$ cat config.mk
export PLATFORM = asap7
export DESIGN_NAME = rggen_bit_field_counter_flat
export DESIGN_NICKNAME = d
export VERILOG_FILES = /design/src/rtl/rggen_bit_field_counter_if.sv /design/src/rtl/rggen_bit_field_counter.sv /design/src/flat_wrapper.sv
export SDC_FILE = /design/constraint.sdc
export NUM_CORES = 1
export LEC_CHECK = 0
export BUFFER_PORTS_ARGS = -buffer_cell BUFx3_ASAP7_75t_R
export CELL_PAD_IN_SITES_DETAIL_PLACEMENT = 1
export CELL_PAD_IN_SITES_GLOBAL_PLACEMENT = 2
export CORE_ASPECT_RATIO = 1.2
export CORE_MARGIN = 1
export CORE_UTILIZATION = 27
export CORNER = BC
export DETAILED_ROUTE_END_ITERATION = 16
export PLACE_DENSITY = 0.86
export SYNTH_ARGS = -nofsm -noshare
export SYNTH_HDL_FRONTEND = slang
export SYNTH_SLANG_ARGS = --single-unit
export TNS_END_PERCENT = 5
$ cat constraint.sdc
# times in ps, capacitances in fF
create_clock -name i_clk -period 215 [get_ports i_clk]
set_clock_uncertainty 10 [all_clocks]
set_input_delay 32.25 -clock i_clk [delete_from_list [all_inputs] [get_ports i_clk]]
set_output_delay 32.25 -clock i_clk [all_outputs]
set_load 0.5 [all_outputs]
$ cat src/rtl/rggen_bit_field_counter_if.sv
// rggen_bit_field_if: one bit-field slice of a generated register.
//
// Signals (WIDTH bits unless noted):
//   valid      1  register access strobe from the register block
//   read_mask     bits of this slice selected for reading
//   write_mask    bits of this slice selected for writing
//   write_data    software write data
//   read_data     data returned to software
//   value         current field value exported to the register block
//
// Modports:
//   master / slave  register-block side / bit-field side
//   bit_field       alias of slave, used by bit-field implementations
interface rggen_bit_field_if #(
    parameter int WIDTH = 8
);
    logic             valid;
    logic [WIDTH-1:0] read_mask;
    logic [WIDTH-1:0] write_mask;
    logic [WIDTH-1:0] write_data;
    logic [WIDTH-1:0] read_data;
    logic [WIDTH-1:0] value;

    modport master (
        output valid, read_mask, write_mask, write_data,
        input  read_data, value
    );

    modport slave (
        input  valid, read_mask, write_mask, write_data,
        output read_data, value
    );

    modport bit_field (
        input  valid, read_mask, write_mask, write_data,
        output read_data, value
    );
endinterface

$ cat src/rtl/rggen_bit_field_counter.sv
// rggen_bit_field_counter: software-accessible up/down counter bit field.
//
// The counter is written and cleared by software through the bit-field slice
// and counts hardware events. Counting either wraps modulo 2^WIDTH or
// saturates; overflow/underflow are reported as registered one-cycle pulses.
//
// Ports:
//   i_clk         clock
//   i_rst         asynchronous active-high reset
//   bit_field_if  register slice (valid, masks, write_data, read_data, value)
//   i_clear       hardware clear request
//   i_up          count-up event (one increment per cycle)
//   i_down        count-down event (one decrement per cycle)
//   o_value       current counter value
//   o_overflow    pulse: an increment wrapped or was blocked by saturation
//   o_underflow   pulse: a decrement wrapped or was blocked by saturation
module rggen_bit_field_counter #(
    parameter int               WIDTH         = 8,
    parameter logic [WIDTH-1:0] INITIAL_VALUE = '0,
    parameter bit               WRITE_FIRST   = 1'b1,
    parameter bit               SATURATE      = 1'b0,
    parameter bit               READ_CLEAR    = 1'b0
) (
    input  logic                         i_clk,
    input  logic                         i_rst,
    rggen_bit_field_if.bit_field         bit_field_if,
    input  logic                         i_clear,
    input  logic                         i_up,
    input  logic                         i_down,
    output logic [WIDTH-1:0]             o_value,
    output logic                         o_overflow,
    output logic                         o_underflow
);
    logic [WIDTH-1:0] value_q;
    logic [WIDTH-1:0] value_d;
    logic             overflow_q;
    logic             overflow_d;
    logic             underflow_q;
    logic             underflow_d;

    logic             write_access;
    logic             read_access;
    logic             clear_req;
    logic             sel_write;
    logic             sel_clear;
    logic [WIDTH:0]   inc_sum;
    logic [WIDTH:0]   dec_diff;

    // A read that carries any write bit is a write, so it never read-clears.
    assign write_access = bit_field_if.valid & (|bit_field_if.write_mask);
    assign read_access  = bit_field_if.valid & (|bit_field_if.read_mask)
                        & ~(|bit_field_if.write_mask);
    assign clear_req    = i_clear | (READ_CLEAR & read_access);

    assign sel_write = write_access & (WRITE_FIRST | ~clear_req);
    assign sel_clear = clear_req & ~sel_write;

    // The extra MSB carries out on increment from all-ones and borrows on
    // decrement from zero.
    assign inc_sum  = {1'b0, value_q} + (WIDTH+1)'(1);
    assign dec_diff = {1'b0, value_q} - (WIDTH+1)'(1);

    always_comb begin
        value_d     = value_q;
        overflow_d  = 1'b0;
        underflow_d = 1'b0;
        if (sel_write) begin
            value_d = (bit_field_if.write_data & bit_field_if.write_mask)
                    | (value_q & ~bit_field_if.write_mask);
        end else if (sel_clear) begin
            value_d = INITIAL_VALUE;
        end else if (i_up & ~i_down) begin
            if (inc_sum[WIDTH]) begin
                overflow_d = 1'b1;
                value_d    = SATURATE ? value_q : inc_sum[WIDTH-1:0];
            end else begin
                value_d    = inc_sum[WIDTH-1:0];
            end
        end else if (i_down & ~i_up) begin
            if (dec_diff[WIDTH]) begin
                underflow_d = 1'b1;
                value_d     = SATURATE ? value_q : dec_diff[WIDTH-1:0];
            end else begin
                value_d     = dec_diff[WIDTH-1:0];
            end
        end
    end

    always_ff @(posedge i_clk or posedge i_rst) begin
        if (i_rst) begin
            value_q     <= INITIAL_VALUE;
            overflow_q  <= 1'b0;
            underflow_q <= 1'b0;
        end else begin
            value_q     <= value_d;
            overflow_q  <= overflow_d;
            underflow_q <= underflow_d;
        end
    end

    // Read data is the pre-update register, so a read-clear returns the old
    // value in the access cycle.
    assign bit_field_if.read_data = value_q;
    assign bit_field_if.value     = value_q;
    assign o_value                = value_q;
    assign o_overflow             = overflow_q;
    assign o_underflow            = underflow_q;
endmodule

$ cat src/flat_wrapper.sv
// flat-port wrapper written by rule: the top's interface ports become plain ports
module rggen_bit_field_counter_flat 
#(
    parameter int               WIDTH         = 8,
    parameter logic [WIDTH-1:0] INITIAL_VALUE = '0,
    parameter bit               WRITE_FIRST   = 1'b1,
    parameter bit               SATURATE      = 1'b0,
    parameter bit               READ_CLEAR    = 1'b0
)
  (i_clk, i_rst, i_clear, i_up, i_down, o_value, o_overflow, o_underflow, bit_field_if_valid, bit_field_if_read_mask, bit_field_if_write_mask, bit_field_if_write_data, bit_field_if_read_data, bit_field_if_value);
  rggen_bit_field_if #(.WIDTH(WIDTH)) bit_field_if_i ();
  input  logic i_clk;
  input  logic i_rst;
  input  logic i_clear;
  input  logic i_up;
  input  logic i_down;
  output logic [WIDTH-1:0] o_value;
  output logic o_overflow;
  output logic o_underflow;
  input wire logic [$bits(bit_field_if_i.valid)-1:0] bit_field_if_valid;
  input wire logic [$bits(bit_field_if_i.read_mask)-1:0] bit_field_if_read_mask;
  input wire logic [$bits(bit_field_if_i.write_mask)-1:0] bit_field_if_write_mask;
  input wire logic [$bits(bit_field_if_i.write_data)-1:0] bit_field_if_write_data;
  output wire logic [$bits(bit_field_if_i.read_data)-1:0] bit_field_if_read_data;
  output wire logic [$bits(bit_field_if_i.value)-1:0] bit_field_if_value;
  assign bit_field_if_i.valid = bit_field_if_valid;
  assign bit_field_if_i.read_mask = bit_field_if_read_mask;
  assign bit_field_if_i.write_mask = bit_field_if_write_mask;
  assign bit_field_if_i.write_data = bit_field_if_write_data;
  assign bit_field_if_read_data = bit_field_if_i.read_data;
  assign bit_field_if_value = bit_field_if_i.value;
  rggen_bit_field_counter #(.WIDTH(WIDTH), .INITIAL_VALUE(INITIAL_VALUE), .WRITE_FIRST(WRITE_FIRST), .SATURATE(SATURATE), .READ_CLEAR(READ_CLEAR)) u_core (.i_clk(i_clk), .i_rst(i_rst), .bit_field_if(bit_field_if_i), .i_clear(i_clear), .i_up(i_up), .i_down(i_down), .o_value(o_value), .o_overflow(o_overflow), .o_underflow(o_underflow));
endmodule
# Word level (Yosys, flattened, before mapping)
# Cells that the tools add are included.
[word_totals] ff_bits=10 inputBits=30 out_inout_bits=26 word_cells=31
[op_classes] add_sub_neg=2 muxes=13 bitwise=11 n_reduce_logical=2
[ops] cell="8-bit 2-to-1 mux" n=4
[ops] cell="8-bit AND" n=2
[ops] cell="8-bit by 1-bit adder with 9-bit output, second input constant" n=1
[ops] cell="1-bit 2-to-1 mux" n=9
[ops] cell="8-bit by 1-bit subtractor with 9-bit output, second input constant" n=1
[ops] cell="8-bit inverter" n=1
[ops] cell="8-bit bitwise OR" n=1
[ops] cell="8-bit OR reduction" n=1
[ops] cell="1-bit AND" n=4
[ops] cell="4-bit nonzero test" n=1
[ops] cell="1-bit inverter" n=3

# Longest topological paths before layout
# Gate-level depths: netlist of the first run.
[depth] word_depth=6 mapped_depth=6 mapped_depth_nobuf=5

# Worst setup path before layout of the first run
# No wires, ideal clock.
[synth_path] path_kind="reg2reg" startpoint="register u_core.value_q[2] (netlist: u_core.bit_field_if.read_data[2])" endpoint="register u_core.value_q[7] (netlist: u_core.bit_field_if.read_data[7])" setup_time_ps=15.7 arrival_ps=175.2 required_ps=189.3 setup_slack_ps=14.1 stages_incl_launch_ff=7 n_path_buf=1 cell_sequence="DFFASRHQNx1 > BUFx6f > OR4x1 > OR5x1 > OA31x2 > OA31x2 > OAI22x1"
[synth_between] elab_chain_cells=5
[synth_rtl] element="start: declaration" line="rggen_bit_field_counter.sv:34" source="logic [WIDTH-1:0] value_q;"
[synth_rtl] element="start signal: assignment" line="rggen_bit_field_counter.sv:95" source="value_q <= value_d;"
[synth_rtl] element="8-bit by 1-bit subtractor with 9-bit output" line="rggen_bit_field_counter.sv:61" source="assign dec_diff = {1'b0, value_q} - (WIDTH+1)'(1);"
[synth_rtl] element="8-bit 2-to-1 mux" line="rggen_bit_field_counter.sv:79" source="end else if (i_down & ~i_up) begin"
[synth_rtl] element="8-bit 2-to-1 mux (*)" line="rggen_bit_field_counter.sv:72" source="end else if (i_up & ~i_down) begin"
[synth_rtl] element="8-bit 2-to-1 mux (*)" line="rggen_bit_field_counter.sv:70" source="end else if (sel_clear) begin"
[synth_rtl] element="8-bit 2-to-1 mux (*)" line="rggen_bit_field_counter.sv:67" source="if (sel_write) begin"
# Mark *: on every way between the ends. The rest lies on a longest branch, timed or not. The select of a mux whose other input is x is not followed.
# A chain may end at the register's enable or synchronous reset.

# Worst setup path after layout of the first run
[layout_path] startpoint="register u_core.value_q[3] (netlist: u_core.bit_field_if.read_data[3])" endpoint="register u_core.value_q[7] (netlist: u_core.bit_field_if.read_data[7])"
# Same word-level chain as after synthesis.

==> impl_metrics.tcl, run 1 <==
set metrics [dict create \
    dieHeight_um 10.2 \
    start_kind "flop" \
    postCtsSetupBuffers 0 \
    die_x_um 8.84 \
    period_minus_slack_ps 197 \
    fin_crit_sh 0.915 \
    r2r_slack_ps 18 \
    diodes 0 \
    worst_pin_slew_ps 63.2 \
    die_area_um2 90.3 \
    cpPeakStageDelay_ps 55 \
    cts.sinks 10 \
    start_util 0.275 \
    final_core_util 0.380 \
    grt_pass1_vias 1347 \
    crit_family "simple AND/OR/NAND/NOR gates" \
    fmax_mhz 5080 \
    cts_tree "done" \
    nets 210 \
    status "finished, final reports clean" \
    path_clk_slew_ps 16 \
    ys_warn_count 1 \
    grtUsageTotal 0.0525 \
    grt_pass1_wl_um 597 \
    cp-startpoint "u_core.bit_field_if.read_data[3]" \
    ios 56 \
    crit_slowest_cell "DFFASRHQNx1" \
    stdcell_count 239 \
    synth_comb_area_leader "compound AO/OA/AOI/OAI gates" \
    viasPerCell 5.50 \
    grtUsagem2 0.108 \
    synth-adder-area-share 0 \
    maxSlewHeadroom 0.802 \
    grt_max_degree 11 \
    setup_violations 0 \
    drive_gt1_frac 0.469 \
    ys_ff_latch 10 \
    postSynthCellCount 132 \
    slew_viol_final 0 \
    netlist_area_um2 15.2 \
    cp_num_cells 5 \
    drcViolationCount 0 \
    crit_chain "OR4x1 -> OR5x1 -> OA31x2 -> OA31x2 -> OAI22x1" \
    clockBufferDepth 2 \
    r2r_end "u_core.bit_field_if.read_data[7]" \
    htree_levels 1 \
    yosys.area_share.simple 0.222 \
    worstSetupPathType "reg2reg" \
    row_count 30 \
    maxCapViolCount 0 \
    place_inst 235 \
    root_buffer "BUFx2" \
    first_pass_iters 2 \
    rsz0062_at_grt "false" \
    crit_top_cell "OA31x2" \
    grt-busiest-layer "M2" \
    place_congestion 0.495 \
    overflow 0 \
    port_buffers 47 \
    hpwl_um 325 \
    leakagePower_nw 11.2 \
    synth_cell_types 30 \
    reg2reg_from "u_core.bit_field_if.read_data[3]" \
    worstPathRequired_ps 221 \
    p_per_area_nw_per_um2 14200 \
    antenna_left 0 \
    cp_num_buf_inv 0 \
    min-delay-path-class "in2async" \
    via_count 1314 \
    wire_per_inst_um 1.57 \
    wirelength_um 376 \
    drtIter0Drc 29 \
    synth-xor-area-share 0.0317 \
    cts_made_buffers 3 \
    cts_hold_buffers 0 \
    cp_max_fo 6 \
    reg2regPathDepth 5 \
    final_hold_viol_count 0 \
    max-vdd-ir-drop_uv 2880 \
    syn_avg_cell_area_um2 0.115 \
    grt_use_m4 0.0193 \
    coreArea_um2 55.1 \
    synth_compound_area_frac 0.330 \
    cp.arrival_ps 202 \
    cts_resized 0 \
    end_kind "flop" \
    clock_latency_ps 30 \
    seq_area_frac_synth 0.250 \
    m3_usage 0.104 \
    tns_ps 0 \
    syn_to_final_growth_pct 38.3 \
]
cell usage after synthesis, drive strengths merged:
library cell	number	area (um^2)
INV	20	0.875
OA211	1	0.117
OA21	5	0.510
NAND2	9	0.846
AND2	6	0.525
DFFASRHQN	10	3.79
AND3	3	0.262
NOR2	2	0.175
AO21	7	0.612
BUF	21	1.60
TIEHI	1	0.0437
AOI22	2	0.292
AOI21	3	0.350
OR4	5	0.510
XNOR2	1	0.160
OR3	3	0.262
OR5	1	0.117
AO221	3	0.437
XOR2	2	0.321
AND4	2	0.204
AND5	1	0.117
OR2	4	0.350
AO33	1	0.146
OAI22	2	0.292
OA31	2	0.437
AO32	5	0.583
OA22	2	0.292
OAI21	8	0.933
layer usage:
layer	wire, um	up-vias
M3	172	75
M7	0	-
M4	38	23
M5	24	0
M6	0	0
M2	140	684
M1	-	532
logic make-up after synthesis:
family | after synthesis
compound gates | 41
xor+xnor | 3
buf+inv | 41
flops | 10
other cells | 1
simple gates | 36
report_power, final:
group          leakage [nW]  total, mW  internal [mW]  switching, mW
clock                 0.283     0.0657         0.0395         0.0263
sequential             1.11     0.0740         0.0631         0.0109
combinational          9.79      0.158         0.0908         0.0675
total                  11.2      0.298          0.193          0.105
registers in the layout, summed over array words and instances (netlist names):
| name | flops |
|---|---|
| u_core.o_overflow | 1 |
| u_core.o_underflow | 1 |
| u_core.bit_field_if.read_data | 8 |
area by class of cell:
class	instances	area [um^2]
multi-input cells	80	8.85
well taps	60	1.75
repair buffers	55	4.87
fillers	381	34.1
clock buffers	4	0.394
inverters	20	0.875
flip-flops and latches	10	3.79
tie cells	10	0.437
stage by stage:
| step | total power [mW] | worst slack, ps | hold slack [ps] | instance area, um^2 |
|---|---|---|---|---|
| final | 0.298 | 18.3 | 3.50 | 21.0 |
| after floorplan | 0.183 | 14.1 | 20.3 | 15.6 |
| after CTS | 0.302 | 19.5 | 4.07 | 21.0 |
| after global placement | 0.235 | 18.4 | 34.0 | 20.6 |
| after detailed placement | 0.235 | 18.3 | 34.6 | 20.6 |
| after global routing | 0.311 | 14.5 | 4.42 | 21.0 |
worst max path at each step:
stage                                  endpoint
5_1_grt        u_core.bit_field_if.read_data[4]
3_3_place_gp   u_core.bit_field_if.read_data[6]
4_1_cts        u_core.bit_field_if.read_data[7]
6_report       u_core.bit_field_if.read_data[7]
2_1_floorplan  u_core.bit_field_if.read_data[7]
3_5_place_dp   u_core.bit_field_if.read_data[6]
cell usage in the layout, fill, tap and decap left out, types with 2 or more instances in the layout:
master       count
AND2x2           6
AND3x1           3
AND4x1           2
AO21x1           7
AO221x1          3
AO32x1           5
AOI21x1          3
AOI22x1          2
BUFx2            3
BUFx3           54
DFFASRHQNx1     10
INVx1           20
NAND2x1          8
NOR2x1           2
OA21x2           5
OA22x2           2
OA31x2           2
OAI21x1          8
OAI22x1          2
OR2x2            4
OR3x1            3
OR4x1            5
TIEHIx1         10
XOR2x2           2
Power figures use the tool's default switching activity.
==> run 2: changes to the inputs <==
Settings changed: CTS_CLUSTER_DIAMETER set to 10.
Clock period 215 ps to 210 ps, I/O delays scaled along.
==> impl_metrics.tcl, run 2 (synthesis gave the netlist of run 1 again) <==
set metrics [dict create \
    status "finished, final reports clean" \
    via_count 1357 \
    slew_viol_final 0 \
    drive_gt1_frac 0.475 \
    timing.final.ws_setup_ps 13.4 \
    leakagePower_nw 11.2 \
    max-vdd-ir-drop_uv 2200 \
    mostFrequentLayoutCells "BUFx3, INVx1, DFFASRHQNx1, TIEHIx1" \
    setup_violations 0 \
    dieHeight_um 10.2 \
    start_kind "flop" \
    maxCapViolCount 0 \
    drcViolationCount 0 \
    min-delay-path-class "in2async" \
    worst_hold_slack_ps 2.36 \
    htree_levels 1 \
    clock_power_share 0.219 \
    worst_pin_slew_ps 64.9 \
    place_congestion 0.496 \
    final_hold_viol_count 0 \
    p_per_area_nw_per_um2 14600 \
    reg2regPathDepth 5 \
    power.net_switching_mw 0.109 \
    tns_ps 0 \
    power_frac_seq 0.244 \
    grtUsageTotal 0.0532 \
    port_buffers 47 \
    row_count 30 \
    grt-busiest-layer "M2" \
    mostFrequentLayoutCell "BUFx3" \
    ios 56 \
    viasPerCell 5.63 \
    worstSetupPathType "reg2reg" \
    cpPeakStageDelay_ps 47 \
    postCtsSetupBuffers 0 \
    reg2reg_from "u_core.bit_field_if.read_data[1]" \
    die_x_um 8.84 \
    cts_made_buffers 3 \
    die_area_um2 90.3 \
    root_buffer "BUFx2" \
    cts_resized 0 \
    grt_pass1_vias 1329 \
    clockBufferDepth 2 \
    cts.sinks 10 \
    r2r_slack_ps 13 \
    antenna_left 0 \
    cts_hold_buffers 0 \
    drtIter0Drc 40 \
    fmax_mhz 5090 \
    combPwrFrac 0.537 \
    wirelength_um 382 \
    place_ws_ps 16.2 \
    rsz0062_at_grt "false" \
    diodes 0 \
    nets 212 \
    final_core_util 0.383 \
    largest_reg_flops 8 \
    end_kind "flop" \
    grt_use_m4 0.0188 \
    period_minus_slack_ps 197 \
    grt_pass1_wl_um 603 \
    maxSlewHeadroom 0.797 \
    power.total_mw 0.308 \
    clock_latency_ps 30 \
    cts_tree "done" \
    fin_crit_sh 0.936 \
    first_pass_iters 2 \
    start_util 0.275 \
    coreArea_um2 55.1 \
    worstPathRequired_ps 216 \
    grt_max_degree 11 \
    r2r_end "u_core.bit_field_if.read_data[4]" \
    hpwl_um 331 \
    grtUsagem2 0.116 \
    syn_to_final_growth_pct 39.0 \
    path_clk_slew_ps 15 \
    cp_max_fo 8 \
    crit_slowest_cell "DFFASRHQNx1" \
    overflow 0 \
    internal_power_mw 0.199 \
    m3_usage 0.103 \
    cp.arrival_ps 203 \
    crit_chain "OR2x2 -> OR3x1 -> OA22x2 -> AO221x1 -> AOI22x1" \
    p_sw_frac 0.352 \
    wire_per_inst_um 1.59 \
]
-- run 2: worst max path at each step --
| stage | slack, ps | depth (start not counted) | start | to |
|---|---|---|---|---|
| 2_1_floorplan | 9 | 6 | u_core.bit_field_if.read_data[2] | u_core.bit_field_if.read_data[7] |
| 3_3_place_gp | 18 | 5 | u_core.bit_field_if.read_data[3] | u_core.bit_field_if.read_data[7] |
| 3_5_place_dp | 16 | 5 | u_core.bit_field_if.read_data[1] | u_core.bit_field_if.read_data[4] |
| 4_1_cts | 13 | 5 | u_core.bit_field_if.read_data[1] | u_core.bit_field_if.read_data[4] |
| 5_1_grt | 8 | 5 | u_core.bit_field_if.read_data[1] | u_core.bit_field_if.read_data[4] |
| 6_report | 13 | 5 | u_core.bit_field_if.read_data[1] | u_core.bit_field_if.read_data[4] |
-- run 2: per-layer routing --
metal,part of all wire,wire (um),up-vias
M4,0.094,36,23
M6,0,0,0
M7,0,0,-
M3,0.46,175,77
M1,-,-,536
M2,0.39,149,721
M5,0.052,20,0
-- run 2: cell type report --
type / count / area [um^2]
fillers: 388 / 34.0
multi-input cells: 80 / 8.85
repair buffers: 57 / 4.99
flip-flops and latches: 10 / 3.79
well taps: 60 / 1.75
inverters: 20 / 0.875
tie cells: 10 / 0.437
clock buffers: 4 / 0.394
-- run 2: worst max-delay path, delay by kind of cell (launching register included) --
family	cells	cell delay [ps]
compound gates	3	63
flops	1	47
simple gates	2	63
-- run 2: power by group through the flow --
stage	clock network [mW]	logic (mW)	registers, mW
2_1_floorplan	0	0.109	0.0784
3_3_place_gp	0	0.166	0.0762
3_5_place_dp	0	0.167	0.0765
4_1_cts	0.0680	0.167	0.0750
5_1_grt	0.0711	0.174	0.0758
6_report	0.0674	0.165	0.0751
-- run 2: per-stage QoR --
step,std cells,instance area (um^2)
2_1_floorplan,141,15.6
3_3_place_gp,237,20.7
3_5_place_dp,237,20.7
4_1_cts,241,21.1
5_1_grt,241,21.1
6_report,241,21.1
==> run 3: changes to the inputs <==
Settings changed: ABC_AREA set to 1, CORE_UTILIZATION 27 to 32, PLACE_DENSITY 0.86 to 0.93, SLEW_MARGIN set to 30.
Clock period 210 ps to 228 ps, I/O delays scaled along.
==> impl_metrics.tcl, run 3 <==
set metrics [dict create \
    antenna_left 0 \
    die_x_um 9.14 \
    reg2reg_from "u_core.bit_field_if.read_data[0]" \
    end_kind "flop" \
    syn_avg_cell_area_um2 0.109 \
    root_buffer "BUFx2" \
    grt_max_degree 12 \
    grt_pass1_wl_um 677 \
    multi_input_area_um2 13.0 \
    coreArea_um2 59.2 \
    netlist_area_um2 19.6 \
    synth_cell_types 25 \
    hpwl_um 357 \
    start_kind "flop" \
    clockBufferDepth 2 \
    worst_pin_slew_ps 63.9 \
    cts_hold_buffers 0 \
    internal_power_mw 0.180 \
    cts_resized 0 \
    tns_ps 0 \
    row_count 31 \
    regArea_um2 3.79 \
    slew_viol_final 0 \
    drcViolationCount 0 \
    synth.area.top_cells "DFFASRHQNx1, NAND2x1, NOR2x1, AOI21x1, BUFx2" \
    maxSlewHeadroom 0.800 \
    clock_power_share 0.191 \
    postSynthCellCount 180 \
    crit_chain "NAND2x1 -> NOR2x1 -> NAND2x1 -> AOI21x1 -> NOR2x1 -> AOI21x1 -> OAI21x1" \
    ys_warn_count 1 \
    power.net_switching_mw 0.141 \
    die_area_um2 96.5 \
    setup_violations 0 \
    nets 251 \
    place_congestion 0.488 \
    htree_levels 1 \
    period_minus_slack_ps 203 \
    ios 56 \
    wirelength_um 389 \
    drive_gt1_frac 0.336 \
    async_flop_share 1.00 \
    via_count 1474 \
    fmax_mhz 4920 \
    drtIter0Drc 14 \
    cts.sinks 10 \
    p_sw_frac 0.438 \
    leakagePower_nw 13.6 \
    final_hold_viol_count 0 \
    postCtsSetupBuffers 0 \
    largest_reg_flops 8 \
    mostFrequentLayoutCell "BUFx3" \
    synth_commonest_cells "NAND2x1, NOR2x1, BUFx2" \
    status "finished, final reports clean" \
    maxCapViolCount 0 \
    nFillCells 427 \
    combPwrFrac 0.582 \
    max-vdd-ir-drop_uv 1940 \
    clock_latency_ps 30 \
    cp.arrival_ps 211 \
    yosysMostFrequentCell "NAND2x1" \
    start_util 0.330 \
    r2r_end "u_core.bit_field_if.read_data[4]" \
    first_pass_iters 2 \
    dieHeight_um 10.6 \
    viasPerCell 5.23 \
    timing.final.ws_setup_ps 24.5 \
    place_ws_ps 26.1 \
    crit_slowest_cell "DFFASRHQNx1" \
    fin_crit_sh 0.892 \
    diodes 0 \
    cts_tree "done" \
    path_clk_slew_ps 15 \
    syn_to_final_growth_pct 26.9 \
    cp_num_buf_inv 0 \
    min-delay-path-class "in2async" \
    synth.largest_area_cell "DFFASRHQNx1" \
    cts_made_buffers 3 \
    grtUsageTotal 0.0531 \
    overflow 0 \
    ys_ff_latch 10 \
    wire_per_inst_um 1.38 \
    port_buffers 47 \
    cpPeakStageDelay_ps 61 \
    reg2regPathDepth 7 \
    seq_area_frac_synth 0.194 \
    p_per_area_nw_per_um2 12900 \
    worstSetupPathType "reg2reg" \
    rsz0062_at_grt "false" \
    worstPathRequired_ps 235 \
    grt_pass1_vias 1607 \
    mostFrequentLayoutCells "BUFx3, NAND2x1, NOR2x1" \
    synth_top_area_share 0.194 \
    crit_family "simple AND/OR/NAND/NOR gates" \
    power_frac_seq 0.227 \
    r2r_slack_ps 25 \
    ys.flop_type "DFFASRHQNx1" \
    cp_max_fo 6 \
]
run 3: cell count changes after synthesis, moves of 4 or more:
cell	change
NAND2x1	+25
AO21x1	-5
AO32x1	-5
NAND3x1	+5
OA21x2	-4
AOI21x1	+15
OR4x1	-5
OAI21x1	+5
NOR2x1	+28
run 3: worst register-to-register path: stages, from the launching register on:
cell and delay [ps]:
DFFASRHQNx1 61, NAND2x1 25, NOR2x1 28, NAND2x1 24
AOI21x1 12, NOR2x1 11, AOI21x1 9, OAI21x1 10
run 3: how the worst max path moves through the flow:
stage | from | end | slack [ps] | cells past startpoint
finish | u_core.bit_field_if.read_data[0] | u_core.bit_field_if.read_data[4] | 25 | 7
global route | u_core.bit_field_if.read_data[0] | u_core.bit_field_if.read_data[4] | 17 | 7
CTS | u_core.bit_field_if.read_data[0] | u_core.bit_field_if.read_data[4] | 24 | 7
detailed placement | u_core.bit_field_if.read_data[0] | u_core.bit_field_if.read_data[4] | 26 | 7
global placement | u_core.bit_field_if.read_data[0] | u_core.bit_field_if.read_data[4] | 28 | 7
floorplan | u_core.bit_field_if.read_data[0] | u_core.bit_field_if.read_data[4] | 47 | 8
run 3: stage by stage:
step / cell area [um^2] / hold slack (ps) / util / total power [mW] / instances
floorplan: 19.9 / 22.3 / - / 0.219 / 189
global placement: 24.4 / 37.0 / 0.412 / 0.261 / 278
detailed placement: 24.4 / 37.2 / 0.412 / 0.263 / 278
CTS: 24.8 / 4.99 / 0.419 / 0.324 / 282
global route: 24.8 / 5.54 / 0.419 / 0.335 / 282
finish: 24.8 / 3.86 / 0.419 / 0.321 / 282
run 3: logic make-up after synthesis:
logic type	after synthesis	share of synthesized area
buffers and inverters	44	0.139
other	1	0.00224
AOI/OAI and AO/OA	36	0.214
xor gates and xnor gates	2	0.0164
DFF	10	0.194
and+or+nand+nor	87	0.435
run 3: routing by layer:
metal,GRT usage,wire [um]
M7,0,0
M6,0,0
M5,0.0266,24
M4,0.00788,16
M3,0.115,197
M2,0.108,150
run 3: power groups by stage:
stage               Sequential (mW)  Clock (mW)  Combinational [mW]
floorplan                    0.0627           0               0.156
global placement             0.0741           0               0.187
detailed placement           0.0743           0               0.189
CTS                          0.0731      0.0616               0.190
global route                 0.0738      0.0635               0.197
finish                       0.0729      0.0615               0.187
run 3: cell type report:
class / instances / area share
repair buffers: 50 / 0.176
inverters: 21 / 0.0405
well taps: 62 / 0.0729
clock buffers: 4 / 0.0159
multi-input cells: 125 / 0.524
tie cells: 10 / 0.0176
flip-flops and latches: 10 / 0.153
